Note: the PDK is modified. The flow below ran on IHP SG13G2 with a modified .lib file, in which the cells' delays, pin capacitances and power were randomly rescaled. The results are therefore not those of the original IHP SG13G2. The other PDK files (.lef, .gds, wire RC) are unchanged.

### src/rtl/pipearch_pkg.sv
// Shared types and instruction-word field positions for the pipearch blocks.
// Latency: n/a (declarations only).
// Backpressure: n/a.
package pipearch_pkg;

   typedef enum logic [1:0] {
      IDLE    = 2'd0,
      FORWARD = 2'd1,
      DONE    = 2'd2
   } t_fanout_state;

   typedef enum logic [1:0] {
      PASS   = 2'd0,
      REBASE = 2'd1,
      CONCAT = 2'd2,
      DROP   = 2'd3
   } t_fanout_mode;

   // Counter width shared by lines and iterations.
   localparam int REG_CNT_W = 16;

   // regs[0]: lines per iteration and iteration count.
   localparam int REG_LINES_LSB = 0;
   localparam int REG_ITERS_LSB = 16;

   // regs[1]: destination mask, mode and address base.
   localparam int REG_MASK_LSB = 0;
   localparam int REG_MASK_W   = 8;
   localparam int REG_MODE_LSB = 8;
   localparam int REG_MODE_W   = 2;
   localparam int REG_BASE_LSB = 16;
   localparam int REG_BASE_W   = 16;

endpackage

### src/rtl/pipearch_fwd_addrgen.sv
// Address generator and data stage: holds base/offset, forms the wrapped
// destination address and registers it together with data and fifobram select.
// Latency: 1 cycle src -> dst. Backpressure: none, follows src every cycle.
//
// Ports:
//   clk, reset          clock, asynchronous active-high reset
//   load, base          latch a new base and clear the offset (instruction start)
//   advance, step       add step (lines per iteration) to the offset
//   mode                latched instruction mode, selects the address formula
//   src_waddr/wdata/wfifobram   source write fields
//   dst_waddr/wdata/wfifobram   registered destination write fields
module pipearch_fwd_addrgen
   import pipearch_pkg::*;
#(
   parameter int ADDR_W = 10,
   parameter int DATA_W = 512
) (
   input  logic              clk,
   input  logic              reset,
   input  logic              load,
   input  logic [ADDR_W-1:0] base,
   input  logic              advance,
   input  logic [ADDR_W-1:0] step,
   input  t_fanout_mode      mode,
   input  logic [ADDR_W-1:0] src_waddr,
   input  logic [DATA_W-1:0] src_wdata,
   input  logic              src_wfifobram,
   output logic [ADDR_W-1:0] dst_waddr,
   output logic [DATA_W-1:0] dst_wdata,
   output logic              dst_wfifobram
);

   logic [ADDR_W-1:0] base_q;
   logic [ADDR_W-1:0] offset_q;
   logic [ADDR_W-1:0] addr_next;

   // All sums are ADDR_W wide so they wrap modulo 2^ADDR_W.
   always_comb begin
      addr_next = src_waddr;
      case (mode)
         PASS:    addr_next = src_waddr;
         REBASE:  addr_next = src_waddr + base_q;
         CONCAT:  addr_next = src_waddr + base_q + offset_q;
         default: addr_next = src_waddr;
      endcase
   end

   always_ff @(posedge clk or posedge reset) begin
      if (reset) begin
         base_q        <= '0;
         offset_q      <= '0;
         dst_waddr     <= '0;
         dst_wdata     <= '0;
         dst_wfifobram <= 1'b0;
      end else begin
         if (load) begin
            base_q   <= base;
            offset_q <= '0;
         end else if (advance) begin
            // The current line still uses the old offset; the new one
            // applies from the first line of the next iteration.
            offset_q <= offset_q + step;
         end
         dst_waddr     <= addr_next;
         dst_wdata     <= src_wdata;
         dst_wfifobram <= src_wfifobram;
      end
   end

endmodule

### src/rtl/pipearch_writefanout.sv
// Write fan-out: forwards lines x iterations from one source write port to a
// masked subset of NUM_DST destinations, with pass/rebase/concat/drop addressing.
// Latency: 1 cycle src -> dst. Backpressure: none, destinations accept every cycle.
//
// Ports:
//   clk, reset       clock, asynchronous active-high reset
//   op_start, regs   instruction start and its two 32-bit words
//   op_done, busy    one-cycle completion pulse, not-IDLE indicator
//   src_*            source write port
//   dst_we           per-destination write strobe; dst_waddr/wdata/wfifobram shared
module pipearch_writefanout
   import pipearch_pkg::*;
#(
   parameter int NUM_DST = 2,
   parameter int ADDR_W  = 10,
   parameter int DATA_W  = 512
) (
   input  logic               clk,
   input  logic               reset,
   input  logic               op_start,
   output logic               op_done,
   output logic               busy,
   input  logic [1:0][31:0]   regs,
   input  logic               src_we,
   input  logic [ADDR_W-1:0]  src_waddr,
   input  logic [DATA_W-1:0]  src_wdata,
   input  logic               src_wfifobram,
   output logic [NUM_DST-1:0] dst_we,
   output logic [ADDR_W-1:0]  dst_waddr,
   output logic [DATA_W-1:0]  dst_wdata,
   output logic               dst_wfifobram
);

   t_fanout_state          state;
   t_fanout_mode           mode_q;
   logic [REG_CNT_W-1:0]   lines_q;
   logic [REG_CNT_W-1:0]   iters_q;
   logic [REG_CNT_W-1:0]   line_cnt;
   logic [REG_CNT_W-1:0]   iter_cnt;
   logic [NUM_DST-1:0]     mask_q;

   // Instruction fields decoded straight from the regs words.
   logic [REG_CNT_W-1:0]   op_lines;
   logic [REG_CNT_W-1:0]   op_iters;
   logic [NUM_DST-1:0]     op_mask;
   t_fanout_mode           op_mode;
   logic [ADDR_W-1:0]      op_base;

   logic accept;
   logic fwd_we;
   logic line_last;
   logic iter_last;
   logic advance;
   logic unused_regs;

   assign op_lines = regs[0][REG_LINES_LSB +: REG_CNT_W];
   assign op_iters = regs[0][REG_ITERS_LSB +: REG_CNT_W];
   // Mask bits at or above NUM_DST have no destination and are dropped here.
   assign op_mask  = regs[1][REG_MASK_LSB +: NUM_DST];
   assign op_mode  = t_fanout_mode'(regs[1][REG_MODE_LSB +: REG_MODE_W]);
   assign op_base  = regs[1][REG_BASE_LSB +: ADDR_W];

   // Reserved and out-of-range fields are intentionally ignored.
   assign unused_regs = ^regs;

   assign accept    = (state == IDLE) && op_start;
   assign fwd_we    = (state == FORWARD) && src_we;
   // Compare against count-1 so a full 0xFFFF count needs no 17th bit.
   assign line_last = (line_cnt == lines_q - 16'd1);
   assign iter_last = (iter_cnt == iters_q - 16'd1);
   assign advance   = fwd_we && line_last;

   always_ff @(posedge clk or posedge reset) begin
      if (reset) begin
         state    <= IDLE;
         mode_q   <= PASS;
         lines_q  <= '0;
         iters_q  <= '0;
         line_cnt <= '0;
         iter_cnt <= '0;
         mask_q   <= '0;
         dst_we   <= '0;
         op_done  <= 1'b0;
         busy     <= 1'b0;
      end else begin
         op_done <= 1'b0;
         dst_we  <= '0;
         case (state)
            IDLE: begin
               if (op_start) begin
                  lines_q  <= op_lines;
                  iters_q  <= op_iters;
                  mask_q   <= op_mask;
                  mode_q   <= op_mode;
                  line_cnt <= '0;
                  iter_cnt <= '0;
                  busy     <= 1'b1;
                  if (op_lines == '0 || op_iters == '0)
                     state <= DONE;
                  else
                     state <= FORWARD;
               end
            end
            FORWARD: begin
               if (src_we) begin
                  // A zero mask naturally writes nothing, same as DROP.
                  dst_we <= (mode_q == DROP) ? '0 : mask_q;
                  if (line_last) begin
                     line_cnt <= '0;
                     if (iter_last) begin
                        // op_done lines up with the final dst_we.
                        op_done <= 1'b1;
                        busy    <= 1'b0;
                        state   <= IDLE;
                     end else begin
                        iter_cnt <= iter_cnt + 16'd1;
                     end
                  end else begin
                     line_cnt <= line_cnt + 16'd1;
                  end
               end
            end
            DONE: begin
               op_done <= 1'b1;
               busy    <= 1'b0;
               state   <= IDLE;
            end
            default: begin
               state <= IDLE;
               busy  <= 1'b0;
            end
         endcase
      end
   end

   pipearch_fwd_addrgen #(
      .ADDR_W (ADDR_W),
      .DATA_W (DATA_W)
   ) u_addrgen (
      .clk           (clk),
      .reset         (reset),
      .load          (accept),
      .base          (op_base),
      .advance       (advance),
      .step          (lines_q[ADDR_W-1:0]),
      .mode          (mode_q),
      .src_waddr     (src_waddr),
      .src_wdata     (src_wdata),
      .src_wfifobram (src_wfifobram),
      .dst_waddr     (dst_waddr),
      .dst_wdata     (dst_wdata),
      .dst_wfifobram (dst_wfifobram)
   );

endmodule

### config.mk
export PLATFORM = ihp-sg13g2
export DESIGN_NAME = pipearch_writefanout
export DESIGN_NICKNAME = d
export VERILOG_FILES = /design/src/rtl/pipearch_pkg.sv /design/src/rtl/pipearch_fwd_addrgen.sv /design/src/rtl/pipearch_writefanout.sv
export SDC_FILE = /design/constraint.sdc
export NUM_CORES = 1
export LEC_CHECK = 0
export ABC_CLOCK_PERIOD_IN_PS = 23000
export CORE_AREA = 20 20 366 369
export DETAILED_ROUTE_END_ITERATION = 12
export DIE_AREA = 0 0 386 389
export DONT_BUFFER_PORTS = 1
export LIB_FILES = /design/modified/sg13g2_stdcell_typ_1p20V_25C.lib
export PLACE_DENSITY = 0.54
export SYNTH_ARGS = -nofsm -noshare
export SYNTH_HDL_FRONTEND = slang
export SYNTH_SLANG_ARGS = --single-unit
### constraint.sdc
create_clock -name clk -period 23 [get_ports clk]
set_input_delay 2.3 -clock clk [delete_from_list [all_inputs] [get_ports clk]]
set_output_delay 2.3 -clock clk [all_outputs]
set_load 0.01 [all_outputs]
### ihp-sg13g2_excerpts/config.mk
# Excerpt of ihp-sg13g2/config.mk
# The design's config.mk overrides what is set with ?=.
export DONT_USE_CELLS += \
sg13g2_lgcp_1 \
sg13g2_sighold \
sg13g2_slgcp_1 \
sg13g2_dfrbp_2
export CORE_MARGIN ?= 17.5
export PLACE_DENSITY ?= 0.65
export MIN_ROUTING_LAYER    ?= Metal2
export MAX_ROUTING_LAYER    ?= Metal5
### ihp-sg13g2_excerpts/tech.lef
# Excerpt of ihp-sg13g2/lef/sg13g2_tech.lef
LAYER Metal2
  TYPE ROUTING ;
  DIRECTION VERTICAL ;
  PITCH 0.48 ;
  WIDTH 0.20 ;
END Metal2
LAYER Metal3
  TYPE ROUTING ;
  DIRECTION HORIZONTAL ;
  PITCH 0.42 ;
  WIDTH 0.20 ;
END Metal3
LAYER Metal4
  TYPE ROUTING ;
  DIRECTION VERTICAL ;
  PITCH 0.48 ;
  WIDTH 0.20 ;
END Metal4
LAYER Metal5
  TYPE ROUTING ;
  DIRECTION HORIZONTAL ;
  PITCH 0.42 ;
  WIDTH 0.20 ;
END Metal5
# Excerpt of ihp-sg13g2/lef/sg13g2_stdcell.lef
SITE CoreSite
  CLASS CORE ;
  SIZE 0.48 BY 3.78 ;
END CoreSite
### ihp-sg13g2_excerpts/setRC.tcl
# Excerpt of ihp-sg13g2/setRC.tcl
# kohm/um and pF/um, for estimates until the routed wires are extracted.
set_layer_rc -layer Metal2 -resistance 2.53519E-03 -capacitance 1.69121E-04
set_layer_rc -layer Metal3 -resistance 1.54329E-03 -capacitance 1.82832E-04
set_layer_rc -layer Metal4 -resistance 6.31424E-04 -capacitance 1.66454E-04
set_layer_rc -layer Metal5 -resistance 6.84051E-04 -capacitance 8.57431E-05
set_wire_rc -signal -resistance 2.07259E-03 -capacitance 1.73072E-04
set_wire_rc -clock -resistance 2.48603E-03 -capacitance 1.44812E-04
### ihp-sg13g2_excerpts/modified/cells.lib
/* Modified .lib (not the original IHP SG13G2 values) */
/* An excerpt, not the whole library; the values are the modified ones that the flow read. Cells:
   for some kinds of gate, the type with the most total area after synthesis of run 1. Some cells of
   the worst setup path after layout of run 1 are included. Delay tables are given for some arcs of
   that path, cut to the rows and columns near its slews and loads. Where several tables fit an
   arc's edges, the slowest sets its delay; tables that set no delay on this path are left out. The
   other tables are samples, cut to their first index points. Everything else is left out. */
/* /design/modified/sg13g2_stdcell_typ_1p20V_25C.lib (modified) */
library (sg13g2_stdcell_typ_1p20V_25C) {
  delay_model : table_lookup;
  capacitive_load_unit (1,pf);
  leakage_power_unit : "1pW";
  time_unit : "1ns";
  voltage_unit : "1V";
  nom_voltage : 1.2;
  power_lut_template (POWER_7x7ds1) {
    variable_1 : input_transition_time;
    variable_2 : total_output_net_capacitance;
  }
  lu_table_template (TIMING_DELAY_7x7ds1) {
    variable_1 : input_net_transition;
    variable_2 : total_output_net_capacitance;
  }
  power_lut_template (passive_POWER_7x1ds1) {
    variable_1 : input_transition_time;
  }
  cell (sg13g2_a21oi_1) {
    area : 9.072;
    cell_leakage_power : 192.321;
    pin (Y) {
      direction : "output";
      function : "!((A1*A2)+B1)";
    }
    pin (A1) {
      direction : "input";
      capacitance : 0.0029235;
    }
    pin (A2) {
      direction : "input";
      capacitance : 0.00295801;
    }
    pin (B1) {
      direction : "input";
      capacitance : 0.00279194;
    }
  }
  cell (sg13g2_a221oi_1) {
    area : 14.5152;
    pin (Y) {
      direction : "output";
      function : "!((A1*A2)+(B1*B2)+C1)";
      timing () {
        related_pin : "C1";
        timing_sense : negative_unate;
        timing_type : combinational;
        when : "(A1 * !A2 * !B1 * !B2)";
        cell_fall (TIMING_DELAY_7x7ds1) {
          index_1 ("0.174, 0.3294, 0.6408");
          index_2 ("0.001, 0.0234");
          values ( \
            "0.0772592, 0.191512", \
            "0.0987696, 0.255559", \
            "0.126585, 0.348902" \
          );
        }
      }
    }
    pin (A1) {
      direction : "input";
      capacitance : 0.00287755;
    }
    pin (A2) {
      direction : "input";
      capacitance : 0.0029124;
    }
    pin (B1) {
      direction : "input";
      capacitance : 0.00283679;
    }
    pin (B2) {
      direction : "input";
      capacitance : 0.00292997;
    }
    pin (C1) {
      direction : "input";
      capacitance : 0.00277022;
    }
  }
  cell (sg13g2_and2_1) {
    area : 9.072;
    cell_leakage_power : 169.26;
    pin (X) {
      direction : "output";
      function : "(A*B)";
      timing () {
        related_pin : "B";
        timing_sense : positive_unate;
        timing_type : combinational;
        cell_fall (TIMING_DELAY_7x7ds1) {
          index_1 ("0.0186, 0.0966, 0.174, 0.3294");
          index_2 ("0.001, 0.0234");
          values ( \
            "0.110601, 0.212337", \
            "0.175259, 0.279031", \
            "0.217552, 0.32375", \
            "0.277582, 0.39004" \
          );
        }
      }
    }
    pin (A) {
      direction : "input";
      capacitance : 0.00246628;
    }
    pin (B) {
      direction : "input";
      capacitance : 0.00246004;
    }
  }
  cell (sg13g2_buf_1) {
    area : 7.2576;
    cell_leakage_power : 200.777;
    pin (X) {
      direction : "output";
      function : "A";
      timing () {
        related_pin : "A";
        timing_sense : positive_unate;
        timing_type : combinational;
        cell_rise (TIMING_DELAY_7x7ds1) {
          index_1 ("0.0186, 0.0966, 0.174");
          index_2 ("0.001, 0.0234");
          values ( \
            "0.0621261, 0.144144", \
            "0.103718, 0.186535", \
            "0.129735, 0.213474" \
          );
        }
      }
    }
    pin (A) {
      direction : "input";
      capacitance : 0.00199178;
    }
  }
  cell (sg13g2_dfrbpq_1) {
    area : 48.9888;
    cell_leakage_power : 1209.92;
    pin (Q) {
      direction : "output";
      function : "IQ";
      timing () {
        related_pin : "CLK";
        timing_sense : non_unate;
        timing_type : rising_edge;
        cell_rise (TIMING_DELAY_7x7ds1) {
          index_1 ("0.0186, 0.0966");
          index_2 ("0.001, 0.0234");
          values ( \
            "0.225089, 0.319041", \
            "0.279192, 0.373971" \
          );
        }
      }
    }
    pin (CLK) {
      direction : "input";
      capacitance : 0.00221574;
      internal_power () {
        rise_power (passive_POWER_7x1ds1) {
          index_1 ("0.0186, 0.0966");
          values ( \
            "0.00938978, 0.00906142" \
          );
        }
      }
    }
    pin (D) {
      direction : "input";
      capacitance : 0.0011357;
    }
    pin (RESET_B) {
      direction : "input";
      capacitance : 0.00406933;
    }
    ff (IQ,IQN) {
      clear : "RESET_B'";
      clocked_on : "CLK";
      next_state : "D";
    }
  }
  cell (sg13g2_inv_1) {
    area : 5.4432;
    cell_leakage_power : 145.537;
    pin (Y) {
      direction : "output";
      function : "!(A)";
      timing () {
        related_pin : "A";
        timing_sense : negative_unate;
        timing_type : combinational;
        cell_rise (TIMING_DELAY_7x7ds1) {
          index_1 ("0.0186, 0.0966, 0.174");
          index_2 ("0.001, 0.0234");
          values ( \
            "0.0248833, 0.102725", \
            "0.0481984, 0.154129", \
            "0.0598458, 0.194846" \
          );
        }
      }
    }
    pin (A) {
      direction : "input";
      capacitance : 0.00220794;
    }
  }
  cell (sg13g2_mux2_1) {
    area : 18.144;
    cell_leakage_power : 495.141;
    pin (X) {
      direction : "output";
      function : "(!S*A0)+(S*A1)";
      timing () {
        related_pin : "S";
        timing_sense : positive_unate;
        timing_type : combinational;
        when : "(!A0 * A1)";
        cell_rise (TIMING_DELAY_7x7ds1) {
          index_1 ("0.3294, 0.6408, 1.263");
          index_2 ("0.001, 0.0234");
          values ( \
            "0.310078, 0.442932", \
            "0.39818, 0.541492", \
            "0.511611, 0.676763" \
          );
        }
      }
      internal_power () {
        related_pin : "S";
        rise_power (POWER_7x7ds1) {
          index_1 ("0.0186, 0.0966, 0.174");
          index_2 ("0.001, 0.0234");
          values ( \
            "0.00835063, 0.00870078", \
            "0.0082666, 0.00859899", \
            "0.00823789, 0.00850515" \
          );
        }
      }
    }
    pin (A0) {
      direction : "input";
      capacitance : 0.00236347;
    }
    pin (A1) {
      direction : "input";
      capacitance : 0.00245192;
    }
    pin (S) {
      direction : "input";
      capacitance : 0.00429276;
    }
  }
  cell (sg13g2_nand2_1) {
    area : 7.2576;
    cell_leakage_power : 121.056;
    pin (Y) {
      direction : "output";
      function : "!(A*B)";
    }
    pin (A) {
      direction : "input";
      capacitance : 0.00225103;
    }
    pin (B) {
      direction : "input";
      capacitance : 0.00232293;
    }
  }
  cell (sg13g2_nand4_1) {
    area : 10.8864;
    pin (Y) {
      direction : "output";
      function : "!(A*B*C*D)";
      timing () {
        related_pin : "B";
        timing_sense : negative_unate;
        timing_type : combinational;
        cell_fall (TIMING_DELAY_7x7ds1) {
          index_1 ("0.0186, 0.0966, 0.174");
          index_2 ("0.001, 0.0234");
          values ( \
            "0.0854678, 0.299038", \
            "0.116525, 0.33747", \
            "0.138643, 0.373914" \
          );
        }
      }
    }
    pin (A) {
      direction : "input";
      capacitance : 0.0022394;
    }
    pin (B) {
      direction : "input";
      capacitance : 0.00234807;
    }
    pin (C) {
      direction : "input";
      capacitance : 0.00236267;
    }
    pin (D) {
      direction : "input";
      capacitance : 0.00233949;
    }
  }
  cell (sg13g2_nor2_1) {
    area : 7.2576;
    cell_leakage_power : 207.309;
    pin (Y) {
      direction : "output";
      function : "!(A+B)";
    }
    pin (A) {
      direction : "input";
      capacitance : 0.00276702;
    }
    pin (B) {
      direction : "input";
      capacitance : 0.00265634;
    }
  }
  cell (sg13g2_nor4_1) {
    area : 10.8864;
    pin (Y) {
      direction : "output";
      function : "!(A+B+C+D)";
      timing () {
        related_pin : "B";
        timing_sense : negative_unate;
        timing_type : combinational;
        cell_rise (TIMING_DELAY_7x7ds1) {
          index_1 ("0.0186, 0.0966, 0.174");
          index_2 ("0.001, 0.0234, 0.039");
          values ( \
            "0.213068, 0.725407, 1.07723", \
            "0.261187, 0.775885, 1.12886", \
            "0.293366, 0.816213, 1.16993" \
          );
        }
      }
    }
    pin (A) {
      direction : "input";
      capacitance : 0.00271794;
    }
    pin (B) {
      direction : "input";
      capacitance : 0.00273273;
    }
    pin (C) {
      direction : "input";
      capacitance : 0.00270482;
    }
    pin (D) {
      direction : "input";
      capacitance : 0.00257766;
    }
  }
  cell (sg13g2_o21ai_1) {
    area : 9.072;
    cell_leakage_power : 227.952;
    pin (Y) {
      direction : "output";
      function : "!((A1+A2)*B1)";
      timing () {
        related_pin : "A2";
        timing_sense : negative_unate;
        timing_type : combinational;
        cell_rise (TIMING_DELAY_7x7ds1) {
          index_1 ("0.0186, 0.0966");
          index_2 ("0.001, 0.0234");
          values ( \
            "0.0619928, 0.229346", \
            "0.0931712, 0.267112" \
          );
        }
      }
    }
    pin (A1) {
      direction : "input";
      capacitance : 0.00367499;
    }
    pin (A2) {
      direction : "input";
      capacitance : 0.00364125;
    }
    pin (B1) {
      direction : "input";
      capacitance : 0.0034985;
    }
  }
  cell (sg13g2_or2_1) {
    area : 9.072;
    cell_leakage_power : 135.576;
    pin (X) {
      direction : "output";
      function : "(A+B)";
    }
    pin (A) {
      direction : "input";
      capacitance : 0.00274031;
    }
    pin (B) {
      direction : "input";
      capacitance : 0.0025498;
    }
  }
  cell (sg13g2_or3_1) {
    area : 12.7008;
    pin (X) {
      direction : "output";
      function : "(A+B+C)";
      timing () {
        related_pin : "B";
        timing_sense : positive_unate;
        timing_type : combinational;
        cell_fall (TIMING_DELAY_7x7ds1) {
          index_1 ("0.0966, 0.174");
          index_2 ("0.001, 0.0234");
          values ( \
            "0.17815, 0.263941", \
            "0.201973, 0.289567" \
          );
        }
      }
    }
    pin (A) {
      direction : "input";
      capacitance : 0.0028796;
    }
    pin (B) {
      direction : "input";
      capacitance : 0.00280567;
    }
    pin (C) {
      direction : "input";
      capacitance : 0.00266742;
    }
  }
  cell (sg13g2_xnor2_1) {
    area : 14.5152;
    cell_leakage_power : 401.22;
    pin (Y) {
      direction : "output";
      function : "!(A^B)";
      timing () {
        related_pin : "A";
        timing_sense : non_unate;
        timing_type : combinational;
        cell_fall (TIMING_DELAY_7x7ds1) {
          index_1 ("0.0966, 0.174, 0.3294");
          index_2 ("0.001, 0.0234");
          values ( \
            "0.0956741, 0.223861", \
            "0.118968, 0.263385", \
            "0.151135, 0.328815" \
          );
        }
      }
      internal_power () {
        related_pin : "B";
        rise_power (POWER_7x7ds1) {
          index_1 ("0.0186, 0.0966");
          index_2 ("0.001, 0.0234, 0.039");
          values ( \
            "0.00429552, 0.00427766, 0.00418021", \
            "0.00411343, 0.00419856, 0.00417788" \
          );
        }
      }
    }
    pin (A) {
      direction : "input";
      capacitance : 0.004385;
    }
    pin (B) {
      direction : "input";
      capacitance : 0.00396888;
    }
  }
}
(results with the modified .lib)
Cells and area after synthesis of run 1, for the excerpt's cell types
{"cell_type": "dfrbpq_1", "n": 617, "area_um2": 30226.1}
{"cell_type": "mux2_1", "n": 48, "area_um2": 870.9}
{"cell_type": "xnor2_1", "n": 55, "area_um2": 798.3}
{"cell_type": "o21ai_1", "n": 86, "area_um2": 780.2}
{"cell_type": "nand2_1", "n": 74, "area_um2": 537.1}
{"cell_type": "nor2_1", "n": 59, "area_um2": 428.2}
{"cell_type": "a21oi_1", "n": 34, "area_um2": 308.4}
{"cell_type": "buf_1", "n": 38, "area_um2": 275.8}
{"cell_type": "and2_1", "n": 21, "area_um2": 190.5}
{"cell_type": "inv_1", "n": 30, "area_um2": 163.3}
{"cell_type": "nand4_1", "n": 15, "area_um2": 163.3}
{"cell_type": "nor4_1", "n": 14, "area_um2": 152.4}
{"cell_type": "a221oi_1", "n": 7, "area_um2": 101.6}
{"cell_type": "or2_1", "n": 10, "area_um2": 90.7}
{"cell_type": "or3_1", "n": 5, "area_um2": 63.5}
{"cell_type": "types not in the excerpt (19)", "n": 154, "area_um2": 1823.2}
{"cell_type": "all cells", "n": 1267, "area_um2": 36973.6}

Worst setup path after layout of run 1, arc by arc
Loads are pin plus wire capacitance. Wire resistance can move a delay away from a plain table lookup.
{"block": "layout_launch", "kind": "in2reg", "input_arrival_ns": 2.3000}
{"cell_type": "nand3_1", "pins": "B to Y", "edges": "rise to fall", "wire_delay_in_ns": 0.0014, "input_slew_ns": 0.0028, "output_load_pF": 0.0039, "cell_delay_ns": 0.0782, "t_out_ns": 2.3796}
{"cell_type": "a221oi_1", "pins": "B2 to Y", "edges": "fall to rise", "wire_delay_in_ns": 0.0000, "input_slew_ns": 0.0990, "output_load_pF": 0.0273, "cell_delay_ns": 0.4510, "t_out_ns": 2.8306}
{"cell_type": "a221oi_1", "pins": "C1 to Y", "edges": "rise to fall", "wire_delay_in_ns": 0.0007, "input_slew_ns": 0.4752, "output_load_pF": 0.0040, "cell_delay_ns": 0.1366, "t_out_ns": 2.9679}
{"cell_type": "or3_1", "pins": "B to X", "edges": "fall to fall", "wire_delay_in_ns": 0.0000, "input_slew_ns": 0.1348, "output_load_pF": 0.0116, "cell_delay_ns": 0.2307, "t_out_ns": 3.1987}
{"cell_type": "a21oi_1", "pins": "A1 to Y", "edges": "fall to rise", "wire_delay_in_ns": 0.0001, "input_slew_ns": 0.0680, "output_load_pF": 0.0169, "cell_delay_ns": 0.1929, "t_out_ns": 3.3917}
{"cell_type": "xnor2_1", "pins": "A to Y", "edges": "rise to fall", "wire_delay_in_ns": 0.0001, "input_slew_ns": 0.1984, "output_load_pF": 0.0155, "cell_delay_ns": 0.2209, "t_out_ns": 3.6127}
{"cell_type": "and2_1", "pins": "B to X", "edges": "fall to fall", "wire_delay_in_ns": 0.0001, "input_slew_ns": 0.1529, "output_load_pF": 0.0040, "cell_delay_ns": 0.2204, "t_out_ns": 3.8332}
{"cell_type": "o21ai_1", "pins": "A2 to Y", "edges": "fall to rise", "wire_delay_in_ns": 0.0000, "input_slew_ns": 0.0493, "output_load_pF": 0.0196, "cell_delay_ns": 0.2149, "t_out_ns": 4.0481}
{"cell_type": "a221oi_1", "pins": "C1 to Y", "edges": "rise to fall", "wire_delay_in_ns": 0.0003, "input_slew_ns": 0.2361, "output_load_pF": 0.0040, "cell_delay_ns": 0.1036, "t_out_ns": 4.1520}
{"cell_type": "nor4_1", "pins": "B to Y", "edges": "fall to rise", "wire_delay_in_ns": 0.0000, "input_slew_ns": 0.1339, "output_load_pF": 0.0145, "cell_delay_ns": 0.5892, "t_out_ns": 4.7413}
{"cell_type": "mux2_1", "pins": "S to X", "edges": "rise to rise", "wire_delay_in_ns": 0.0003, "input_slew_ns": 0.5680, "output_load_pF": 0.0032, "cell_delay_ns": 0.3917, "t_out_ns": 5.1332}
{"cell_type": "nand4_1", "pins": "B to Y", "edges": "rise to fall", "wire_delay_in_ns": 0.0000, "input_slew_ns": 0.0736, "output_load_pF": 0.0158, "cell_delay_ns": 0.2518, "t_out_ns": 5.3851}
{"block": "layout_capture", "arrival_ns": 5.3856, "required_ns": 23.1248, "setup_slack_ns": 17.7393}

(results with the modified .lib)
==> out/qor_table.md, run 1 <==
| Item | Reported | Unit |
|---|---|---|
| Run status | complete, but fails checks | - |
| Failing checks | fanout limit | - |
| Global-route wire length before repair | 144 | mm |
| Wirelength per Cell | 78.2 | um |
| Number of global-route vias before repair | 11.2k | - |
| Type of the worst min-delay path | reg2reg | - |
| Final net count | 2031 | - |
| Max-capacitance violation count | 0 | - |
| Syn Nets | 1858 | - |
| Final routed DRC violation total | 0 | - |
| Setup TNS after final layout | 0 | ns |
| HPWL after detailed placement | 99.1 | mm |
| Final worst path period need | 5.26 | ns |
| Part of the Yosys area used for sequential elements | 0.818 | - |
| Worst path max stage delay | 0.59 | ns |
| Total clock buffers created by CTS | 95 | - |
| Normalized max-slew margin | 0.709 | - |
| Seq cells post-synth | 617 | - |
| Static leakage | 9040 | nW |
| Crit path launch type | primary input | - |
| CP endpoint kind | flip-flop | - |
| Final clock skew | 0.0177 | ns |
| Die height | 389 | um |
| Tap cells | 0 | - |
| TritonCTS clock tree | built | - |
| Clock-pin slew reported for the worst setup and hold paths after clock tree synthesis | 0.03 | ns |
| Cell Pwr Density | 56.6 | nW/um^2 |
| Root Driver | sg13g2_buf_16 | - |
| Pin count of the biggest net entering global routing | 17 | - |
| Buffering stage count on the worst path with inverters included | 0 | - |
| Crit share post-route | 0.229 | - |
| # rows | 91 | - |
| Highest attainable clock frequency | 190 | MHz |
| Remaining global-route overflow | 0 | - |
| Initial standard-cell utilization of the core | 0.311 | - |
| Final Instance Area | 42200 | um^2 |
| Area overhead of the layout relative to synthesis | 14.2 | % |
| Worst Max-Slew Pin Slew | 0.731 | ns |
| Kind of cell with the highest combined delay on the critical path | simple AND/OR/NAND/NOR gates | - |
| Total track usage | 0.0954 | - |
| Cell type of the slowest stage on the worst timing path | sg13g2_nor4_1 | - |
| Mapped cell area | 37000 | um^2 |
| Standard cell core area | 119000 | um^2 |
| Fill cell count | 6903 | - |
| Start-to-end type of the worst setup path | in2reg | - |
| Number of antenna violations at the first check in global routing | 94 | - |
| Post-synthesis area per instance | 29.2 | um^2 |
| Vias after detailed routing | 11.2k | - |
| Ratio of cells with drive above 1 in the final layout | 0.0791 | - |
| RSZ-0062 raised after global routing | false | - |
| Cells along the critical path | nand3_1 -> a221oi_1 -> a221oi_1 -> or3_1 -> a21oi_1 -> xnor2_1 -> and2_1 -> o21ai_1 -> a221oi_1 -> nor4_1 -> mux2_1 -> nand4_1 | - |
| Final number of hold-violating endpoints | 0 | - |
| I/O Pins | 1118 | - |
| Detailed router's first-iteration violation count | 858 | - |
| Yosys Warn Count | 1 | - |
| DRT antenna net count | 0 | - |
| Most Frequent Cell on Critical Path | sg13g2_a221oi_1 | - |
| Power Total | 2.39 | mW |
| Latest clock arrival within the worst-skew pair | 0.42 | ns |
| Routed WL | 117 | mm |
| Routability cong. | 0.770 | - |
| Port-buffer cells | 0 | - |
| Post-CTS resize count | 0 | - |
| Post-synthesis instance total | 1267 | - |
| Number of buffers added to fix hold violations after cts | 0 | - |
| First drt pass iteration count | 4 | - |
| Final Slew Violations | 0 | - |
| Die ar. | 150000 | um^2 |
| Data arrival time of the critical path | 5.39 | ns |
| Max clock buf depth | 3 | - |
| Crit Path Max Fanout | 9 | - |
| Vias per cell | 7.45 | - |
| Number of H-tree branching levels | 4 | - |
| Synth unique cells | 34 | - |
| Sink count of the clock tree | 617 | - |
| Max VDD drop | 0.000602 | V |
| Final setup violation count | 0 | - |
| CP required | 23.12 | ns |
| Primary flip-flop cell chosen by synthesis mapping | sg13g2_dfrbpq_1 | - |
| Cell area after placement | 37500 | um^2 |
| # Post-CTS Setup Buffers | 0 | - |
| Max-fanout violation count | 1 | - |
| Die width | 386 | um |
==> cells in the mapped netlist, types with 15 or more instances <==
cell type,n,area share
sg13g2_nand3_1,25,0.0061
sg13g2_xnor2_1,55,0.022
sg13g2_nor3_1,19,0.0047
sg13g2_a21oi_1,34,0.0083
sg13g2_and2_1,21,0.0052
sg13g2_buf_1,38,0.0075
sg13g2_nand4_1,15,0.0044
sg13g2_mux2_1,48,0.024
sg13g2_xor2_1,30,0.012
sg13g2_nor2_1,59,0.012
sg13g2_nand2_1,74,0.015
sg13g2_o21ai_1,86,0.021
sg13g2_dfrbpq_1,617,0.82
sg13g2_inv_1,30,0.0044
==> cells by family after synthesis <==
family / after synthesis / synth area share
AO/OA/AOI/OAI: 145 / 0.0381
XOR/XNOR: 85 / 0.0334
buffers and inverters: 80 / 0.0160
flip-flops: 617 / 0.818
multiplexers: 48 / 0.0236
AND/OR/NAND/NOR: 292 / 0.0715
==> registers in the layout, summed over array words and instances, names as in the netlist <==
signal and count:
mask_q 2, iters_q 16, u_addrgen.offset_q 10, busy 1
u_addrgen.dst_wdata 512, dst_we 2, state 2, u_addrgen.base_q 10
u_addrgen.dst_waddr 10, mode_q 2, u_addrgen.dst_wfifobram 1, iter_cnt 16
line_cnt 16, op_done 1, lines_q 16
==> path summary, 6_finish.rpt <==
kind / start / to / slack, ns / cells after the start
worst min-delay path: iter_cnt[8] / iter_cnt[8] / 0.43 / 1
min in group asynchronous: reset / u_addrgen.dst_wdata[472] / 2.39 / 2
worst max-delay path: src_waddr[0] / u_addrgen.dst_waddr[9] / 17.74 / 12
worst min register to register: iter_cnt[8] / iter_cnt[8] / 0.43 / 1
max in group asynchronous: reset / u_addrgen.dst_wdata[307] / 18.37 / 9
worst max register to register: lines_q[2] / u_addrgen.offset_q[2] / 18.47 / 12
==> cells in the final DEF, fill, tap and decap left out, types with 34 or more instances in the layout <==
cell / n
sg13g2_dfrbpq_1: 617
sg13g2_buf_1: 126
sg13g2_buf_16: 98
sg13g2_o21ai_1: 86
sg13g2_nand2_1: 74
sg13g2_nor2_1: 59
sg13g2_xnor2_1: 55
sg13g2_antennanp: 54
sg13g2_mux2_1: 48
sg13g2_a21oi_1: 34
==> through the flow <==
step	util	cells	setup WS (ns)	hold slack, ns
2_1_floorplan	-	1267	9.67	0.381
3_5_place_dp	0.315	1343	17.26	0.418
5_1_grt	0.355	1487	17.42	0.453
6_report	0.355	1496	17.74	0.428
4_1_cts	0.353	1442	17.68	0.429
3_3_place_gp	0.315	1343	17.35	0.402
==> where the power goes <==
part	switching [mW]	internal, mW	total, mW
Sequential	0.0730	1.31	1.38
Clock	0.283	0.531	0.822
Combinational	0.110	0.0766	0.187
==> metal layers <==
metal / track usage / vias up / wire [um]
Metal5: 0.00290 / - / 1130
Metal1: - / 5151 / -
Metal3: 0.152 / 340 / 52700
Metal4: 0.0156 / 86 / 3800
Metal2: 0.218 / 5573 / 59300
==> cell type report <==
type,count,area (um^2),share of cell area
Antenna cell,54,294,0.00696
Clock buffer,99,4450,0.106
Inverter,30,163,0.00387
Multi-Input combinational cell,570,6150,0.146
Sequential cell,617,30200,0.716
Timing Repair Buffer,126,914,0.0217
Note: power is estimated with default switching activity, not from simulation.
==> run 2, diff against run 1 <==
Settings changed: ABC_AREA set to 1, ABC_CLOCK_PERIOD_IN_PS 23000 to 4800, CORE_AREA 20 20 366 369 to 20 20 358 361, DIE_AREA 0 0 386 389 to 0 0 378 381, PLACE_DENSITY 0.54 to 0.58.
Clock period 23 ns to 4.8 ns, I/O delays scaled along.
(results with the modified .lib)
==> run 2 against run 1 <==
- the flow still finishes with violations (fanout limit)
- combinational power grew to 5.9 times the previous value
- register-to-register slack lost 17 ns
- largest cell class unchanged
- critical endpoint is now u_addrgen.offset_q[3]
- clock skew grew 0.0046 ns
==> out/qor_table.md, run 2 <==
| Item | Reported | Unit |
|---|---|---|
| Max clock buf depth | 3 | - |
| Final Instance Area | 48900 | um^2 |
| I/O Pins | 1118 | - |
| Total track usage | 0.116 | - |
| Cell type of the slowest stage on the worst timing path | sg13g2_dfrbpq_1 | - |
| Area fraction of the dominant cell type after synthesis | 0.806 | - |
| Cell area after placement | 38100 | um^2 |
| Endpoint of the worst hold-timing path | u_addrgen.dst_wdata[83] | - |
| Crit path launch type | flip-flop | - |
| Area overhead of the layout relative to synthesis | 30.4 | % |
| Metal3 Routed Length | 63.9 | mm |
| Number of H-tree branching levels | 4 | - |
| Run status | complete, but fails checks | - |
| Max-capacitance violation count | 0 | - |
| Fill cell count | 6086 | - |
| Mapped cell area | 37500 | um^2 |
| Post-synthesis instance total | 1459 | - |
| DRT antenna net count | 0 | - |
| Clock share of power | 0.343 | - |
| Combinational share of power | 0.095 | - |
| Latest clock arrival within the worst-skew pair | 0.42 | ns |
| Register ranked first by flip-flop count | u_addrgen.dst_wdata | - |
| Highest attainable clock frequency | 275 | MHz |
| Initial standard-cell utilization of the core | 0.330 | - |
| CP required | 5.02 | ns |
| Data arrival time of the critical path | 3.86 | ns |
| Port-buffer cells | 0 | - |
| Origin of the critical flop-to-flop path | lines_q[1] | - |
| Register share of total power | 0.562 | - |
| Final routed DRC violation total | 0 | - |
| Sink count of the clock tree | 617 | - |
| Post-layout util | 0.431 | - |
| Die ar. | 144000 | um^2 |
| Worst setup path startpoint | lines_q[1] | - |
| Max-fanout violation count | 1 | - |
| Root Driver | sg13g2_buf_16 | - |
| Remaining global-route overflow | 0 | - |
| Vias after detailed routing | 14.2k | - |
| Total clock buffers created by CTS | 95 | - |
| Pin count of the biggest net entering global routing | 17 | - |
| Most frequent cells in the layout | sg13g2_dfrbpq_1, sg13g2_dlygate4sd3_1, sg13g2_nand2_1, sg13g2_inv_1, sg13g2_buf_1 | - |
| Wirelength per Cell | 68.9 | um |
| Capture instance of the worst register-to-register path | u_addrgen.offset_q[3] | - |
| Post-synthesis area per instance | 25.7 | um^2 |
| # rows | 89 | - |
| Tap cells | 0 | - |
| HPWL after detailed placement | 109 | mm |
| Cell Pwr Density | 240 | nW/um^2 |
| Count of placed standard cells in the final layout, fillers left out | 2059 | - |
| Synth unique cells | 28 | - |
| Setup TNS after final layout | 0 | ns |
| First drt pass iteration count | 5 | - |
| Metal2 wire length | 68.1 | mm |
| Detailed router's first-iteration violation count | 1269 | - |
| Number of antenna violations at the first check in global routing | 41 | - |
| Primary flip-flop cell chosen by synthesis mapping | sg13g2_dfrbpq_1 | - |
| # Post-CTS Setup Buffers | 0 | - |
| Max VDD drop | 0.00707 | V |
| Failing checks | fanout limit | - |
| Synth top cells by count | sg13g2_dfrbpq_1, sg13g2_nand2_1, sg13g2_inv_1 | - |
| Vias per cell | 6.88 | - |
| Area leader, netlist | sg13g2_dfrbpq_1 | - |
| Final number of hold-violating endpoints | 0 | - |
| Internal power consumption | 9.30 | mW |
| Sw Share | 0.206 | - |
| Type of the worst min-delay path | in2reg | - |
| Min-Delay Path Depth | 0 | - |
| Global-route wire length before repair | 167 | mm |
| Crit share post-route | 0.757 | - |
| Worst Max-Slew Pin Slew | 0.443 | ns |
| CP endpoint kind | flip-flop | - |
| Standard cell core area | 114000 | um^2 |
| Syn Nets | 2050 | - |
| Top area cells in the synthesized netlist | sg13g2_dfrbpq_1, sg13g2_nand2_1, sg13g2_inv_1 | - |
| Die width | 378 | um |
| Most common cell in the netlist | sg13g2_dfrbpq_1 | - |
| Final net count | 2630 | - |
| Worst setup slack before clock tree synthesis | 1.20 | ns |
| Worst path max stage delay | 0.30 | ns |
| Final clock skew | 0.0223 | ns |
| Part of the Yosys area used for sequential elements | 0.806 | - |
| Seq cells post-synth | 617 | - |
| Die height | 381 | um |
| Ratio of cells with drive above 1 in the final layout | 0.0720 | - |
| Final Slew Violations | 0 | - |
| Normalized max-slew margin | 0.823 | - |
| Routability cong. | 0.847 | - |
| Placed Instances | 1557 | - |
| Crit Path Max Fanout | 8 | - |
| Sw power | 2.42 | mW |
| Final worst-path setup slack | 1.17 | ns |
| Count of cells along the worst register-to-register path | 21 | - |
| Cells along the critical path | inv_2 -> nand3_1 -> inv_2 -> nand4_1 -> inv_2 -> nand4_1 -> inv_2 -> nand4_1 -> nand2_1 -> xnor2_1 -> nand3_1 -> inv_1 -> nand2_1 -> inv_1 -> nand4_1 -> a21oi_1 -> buf_1 -> inv_1 -> buf_1 -> buf_1 -> o21ai_1 | - |
| Max FFs per register | 512 | - |
| Final setup violation count | 0 | - |
| RSZ-0062 raised after global routing | false | - |
| Static leakage | 8000 | nW |
| Start-to-end type of the worst setup path | reg2reg | - |
| Highest Signal Layer | Metal5 | - |
| Hold Crit Start | src_wdata[83] | - |
| Clock-pin slew reported for the worst setup and hold paths after clock tree synthesis | 0.03 | ns |
| Commonest non-fill, non-tap cell in the layout | sg13g2_dfrbpq_1 | - |
| Routed WL | 142 | mm |
| Worst-case register-to-register setup slack | 1.17 | ns |
| Yosys Warn Count | 1 | - |
| Number of global-route vias before repair | 12.9k | - |
| Final worst path period need | 3.63 | ns |
| Detail Route Metal4 WL | 9.23 | mm |
| TritonCTS clock tree | built | - |
[run 2: routing by layer]
| layer | up-vias | track usage |
|---|---|---|
| Metal1 | 6285 | - |
| Metal2 | 7132 | 0.264 |
| Metal3 | 694 | 0.189 |
| Metal4 | 64 | 0.0195 |
| Metal5 | - | 0.000778 |
[run 2: cells by family after synthesis]
| group | after synthesis | synth area share |
|---|---|---|
| flops | 617 | 0.806 |
| buf+inv | 216 | 0.0383 |
| compound gates | 93 | 0.0232 |
| mux | 14 | 0.00678 |
| simple gates | 453 | 0.100 |
| xor+xnor | 66 | 0.0256 |
[run 2: what timing repair did]
item	CTS	global route
hold buffers	229	156
gates resized for setup	0	0
endpoints found under the hold margin	229	156
endpoints found under the setup margin	0	0
[run 2: worst max-delay path by stage]
stage / depth (start not counted) / endpoint / slack (ns)
finish: 21 / u_addrgen.offset_q[3] / 1.17
CTS: 21 / u_addrgen.offset_q[1] / 1.18
global route: 21 / u_addrgen.offset_q[3] / 0.69
detailed placement: 19 / u_addrgen.offset_q[3] / 1.20
floorplan: 1 / busy / 1.27
global placement: 21 / u_addrgen.offset_q[1] / 1.26
[run 2: layout make-up]
class                   count  area (um^2)  share of cell area
flip-flops and latches    617        30200               0.618
repair buffers            516         7240               0.148
multi-input cells         626         5830               0.119
clock buffers              99         4450              0.0911
inverters                 183         1050              0.0215
diodes                     18         98.0             0.00200
[run 2: power by group through the flow]
stage	registers (mW)	clock network (mW)	logic, mW
floorplan	6.51	0	0.726
global placement	6.63	0	0.850
detailed placement	6.64	0	0.879
CTS	6.59	3.90	1.00
global route	6.64	4.19	1.26
finish	6.59	4.02	1.11
[run 2: metrics by stage]
stage | hold slack (ns) | power [mW]
2_1_floorplan | 0.351 | 7.24
3_5_place_dp | 0.383 | 7.52
6_report | 0.119 | 11.7
4_1_cts | 0.00330 | 11.5
5_1_grt | 0.0525 | 12.1
3_3_place_gp | 0.367 | 7.48
[run 2: critical path, delay by kind of cell (launching register included)]
family | cells | cell delay, ns
AO/OA/AOI/OAI | 2 | 0.38
XOR/XNOR | 1 | 0.13
AND/OR/NAND/NOR | 8 | 1.38
buffers and inverters | 10 | 1.26
flip-flops | 1 | 0.30
==> run 3, diff against run 2 <==
Settings changed: ABC_CLOCK_PERIOD_IN_PS 4800 to 3100.
Clock period 4.8 ns to 3.1 ns, I/O delays scaled along.
(results with the modified .lib)
==> run 3 against run 2 <==
- worst setup slack lost 0.93 ns
- power is 56% higher
- via count increased by 3.2%
- utilization up 2.2 points
- maximum frequency is 27% higher
- global-route usage rose by 0.31 points
- first-iteration DRC count grew 0.32%
- critical path type unchanged
- worst hold slack lost 0.067 ns
- the run still ends with fanout limit unresolved
- critical endpoint is now iter_cnt[10]
- combinational power increased by 66%
- clock power is 54% higher
- non-clock buffer count up 163
==> out/qor_table.md, run 3 (same netlist as run 2, synthesis figures left out) <==
| Item | Reported | Unit |
|---|---|---|
| Start-to-end type of the worst setup path | reg2reg | - |
| Total clock buffers created by CTS | 95 | - |
| Commonest non-fill, non-tap cell in the layout | sg13g2_dfrbpq_1 | - |
| Metal3 Resource Use GR | 0.194 | - |
| Max clock buf depth | 3 | - |
| Tap cells | 0 | - |
| Crit share post-route | 0.924 | - |
| Normalized max-slew margin | 0.822 | - |
| CP required | 3.34 | ns |
| Final clock skew | 0.00935 | ns |
| Clock share of power | 0.339 | - |
| Initial standard-cell utilization of the core | 0.330 | - |
| Crit path launch type | flip-flop | - |
| Cell area after placement | 38300 | um^2 |
| Number of H-tree branching levels | 4 | - |
| Static leakage | 7860 | nW |
| Final Instance Area | 51400 | um^2 |
| Ratio of cells with drive above 1 in the final layout | 0.0726 | - |
| Final Slew Violations | 0 | - |
| # rows | 89 | - |
| Worst setup slack before clock tree synthesis | 0.187 | ns |
| Type of the worst min-delay path | in2reg | - |
| Fill cell count | 5846 | - |
| Wirelength per Cell | 64.4 | um |
| Worst Max-Slew Pin Slew | 0.447 | ns |
| Detailed router's first-iteration violation count | 1273 | - |
| Global-route Metal2 utilization | 0.275 | - |
| Max FFs per register | 512 | - |
| Standard cell core area | 114000 | um^2 |
| Highest attainable clock frequency | 349 | MHz |
| Clock-pin slew reported for the worst setup and hold paths after clock tree synthesis | 0.03 | ns |
| Total track usage | 0.119 | - |
| Layer carrying the most global-route usage | Metal2 | - |
| Die ar. | 144000 | um^2 |
| I/O Pins | 1118 | - |
| Area overhead of the layout relative to synthesis | 37.1 | % |
| Cell Pwr Density | 355 | nW/um^2 |
| Final worst path period need | 2.87 | ns |
| Count of placed standard cells in the final layout, fillers left out | 2221 | - |
| Max-fanout violation count | 1 | - |
| Most frequent cells in the layout | sg13g2_dfrbpq_1, sg13g2_dlygate4sd3_1, sg13g2_nand2_1, sg13g2_inv_1, sg13g2_buf_1 | - |
| Die width | 378 | um |
| Final routed DRC violation total | 0 | - |
| Number of global-route vias before repair | 13.4k | - |
| Final net count | 2793 | - |
| Number of antenna violations at the first check in global routing | 27 | - |
| Vias per cell | 6.58 | - |
| Power Total | 18.2 | mW |
| Port-buffer cells | 0 | - |
| Crit Path Max Fanout | 7 | - |
| Sw power | 3.74 | mW |
| Routed WL | 143 | mm |
| First drt pass iteration count | 5 | - |
| Register share of total power | 0.560 | - |
| Routability cong. | 0.835 | - |
| Max-capacitance violation count | 0 | - |
| Max VDD drop | 0.00485 | V |
| Post-layout util | 0.453 | - |
| Data arrival time of the critical path | 3.10 | ns |
| Failing checks | fanout limit | - |
| HPWL after detailed placement | 110 | mm |
| Sw Share | 0.205 | - |
| DRT antenna net count | 0 | - |
| Metal4 usage | 0.0157 | - |
| Sink count of the clock tree | 617 | - |
| Minimum hold slack | 0.0529 | ns |
| Vias after detailed routing | 14.6k | - |
| CP endpoint kind | flip-flop | - |
| Register ranked first by flip-flop count | u_addrgen.dst_wdata | - |
| Internal power consumption | 14.5 | mW |
| Combinational share of power | 0.101 | - |
| Final setup violation count | 0 | - |
| Remaining global-route overflow | 0 | - |
| Die height | 381 | um |
| Final number of hold-violating endpoints | 0 | - |
| Setup TNS after final layout | 0 | ns |
| Placed Instances | 1576 | - |
| Latest clock arrival within the worst-skew pair | 0.41 | ns |
| TritonCTS clock tree | built | - |
| Final worst-path setup slack | 0.235 | ns |
| Run status | complete, but fails checks | - |
| Global-route wire length before repair | 172 | mm |
| Root Driver | sg13g2_buf_16 | - |
| Pin count of the biggest net entering global routing | 17 | - |
run 3: cell count changes in the layout (fill, tap and decap cells not counted), sizes merged:
cell / delta
buf: +25
dlygate4sd3: +138
antennanp: -1
run 3: layout make-up:
type	instances	area, um^2	share of cell area
inverter	183	1060	0.0206
clock buffer	99	4450	0.0866
antenna	17	92.5	0.00180
multi-input combinational	626	5830	0.113
timing repair buffer	679	9760	0.190
sequential	617	30200	0.588
run 3: timing repair:
action,in CTS,in global routing
endpoints found under the setup margin,0,36
resized for setup,0,3
hold buffers,336,187
setup buffers,0,6
hold endpoints to repair,521,187
run 3: path summary, 6_finish.rpt:
path,cells past startpoint,end,from,slack [ns]
max,19,iter_cnt[10],lines_q[0],0.23
max reg2reg,19,iter_cnt[10],lines_q[0],0.23
min,2,lines_q[13],regs[13],0.05
min reg2reg,2,dst_we[1],mask_q[1],0.38
min in group asynchronous,2,u_addrgen.dst_wdata[485],reset,0.23
max in group asynchronous,6,u_addrgen.dst_wdata[285],reset,1.52
run 3: critical path: stages, from the launching register on:
cell and delay [ns]:
sg13g2_dfrbpq_1 0.31, sg13g2_inv_4 0.06, sg13g2_nand3_1 0.17, sg13g2_inv_2 0.06, sg13g2_nand4_1 0.16, sg13g2_inv_2 0.06, sg13g2_nand4_1 0.18, sg13g2_inv_2 0.08
sg13g2_nand4_1 0.23, sg13g2_inv_2 0.07, sg13g2_nand4_1 0.11, sg13g2_buf_2 0.15, sg13g2_nand2_2 0.06, sg13g2_xnor2_1 0.11, sg13g2_nand4_1 0.16, sg13g2_a21oi_1 0.18
sg13g2_buf_2 0.19, sg13g2_buf_1 0.18, sg13g2_nand3_1 0.12, sg13g2_nand2_1 0.07
run 3: metal layers:
layer,wire length (um),share of wire
Metal2,71300,0.50
Metal3,63600,0.45
Metal4,7450,0.052
Metal5,639,0.0045
run 3: power by group through the flow:
stage / registers (mW) / logic, mW / clock network (mW)
floorplan: 10.0 / 1.12 / 0
global placement: 10.3 / 1.33 / 0
CTS: 10.2 / 1.67 / 6.04
global route: 10.3 / 2.08 / 6.46
finish: 10.2 / 1.84 / 6.18
detailed placement: 10.3 / 1.39 / 0
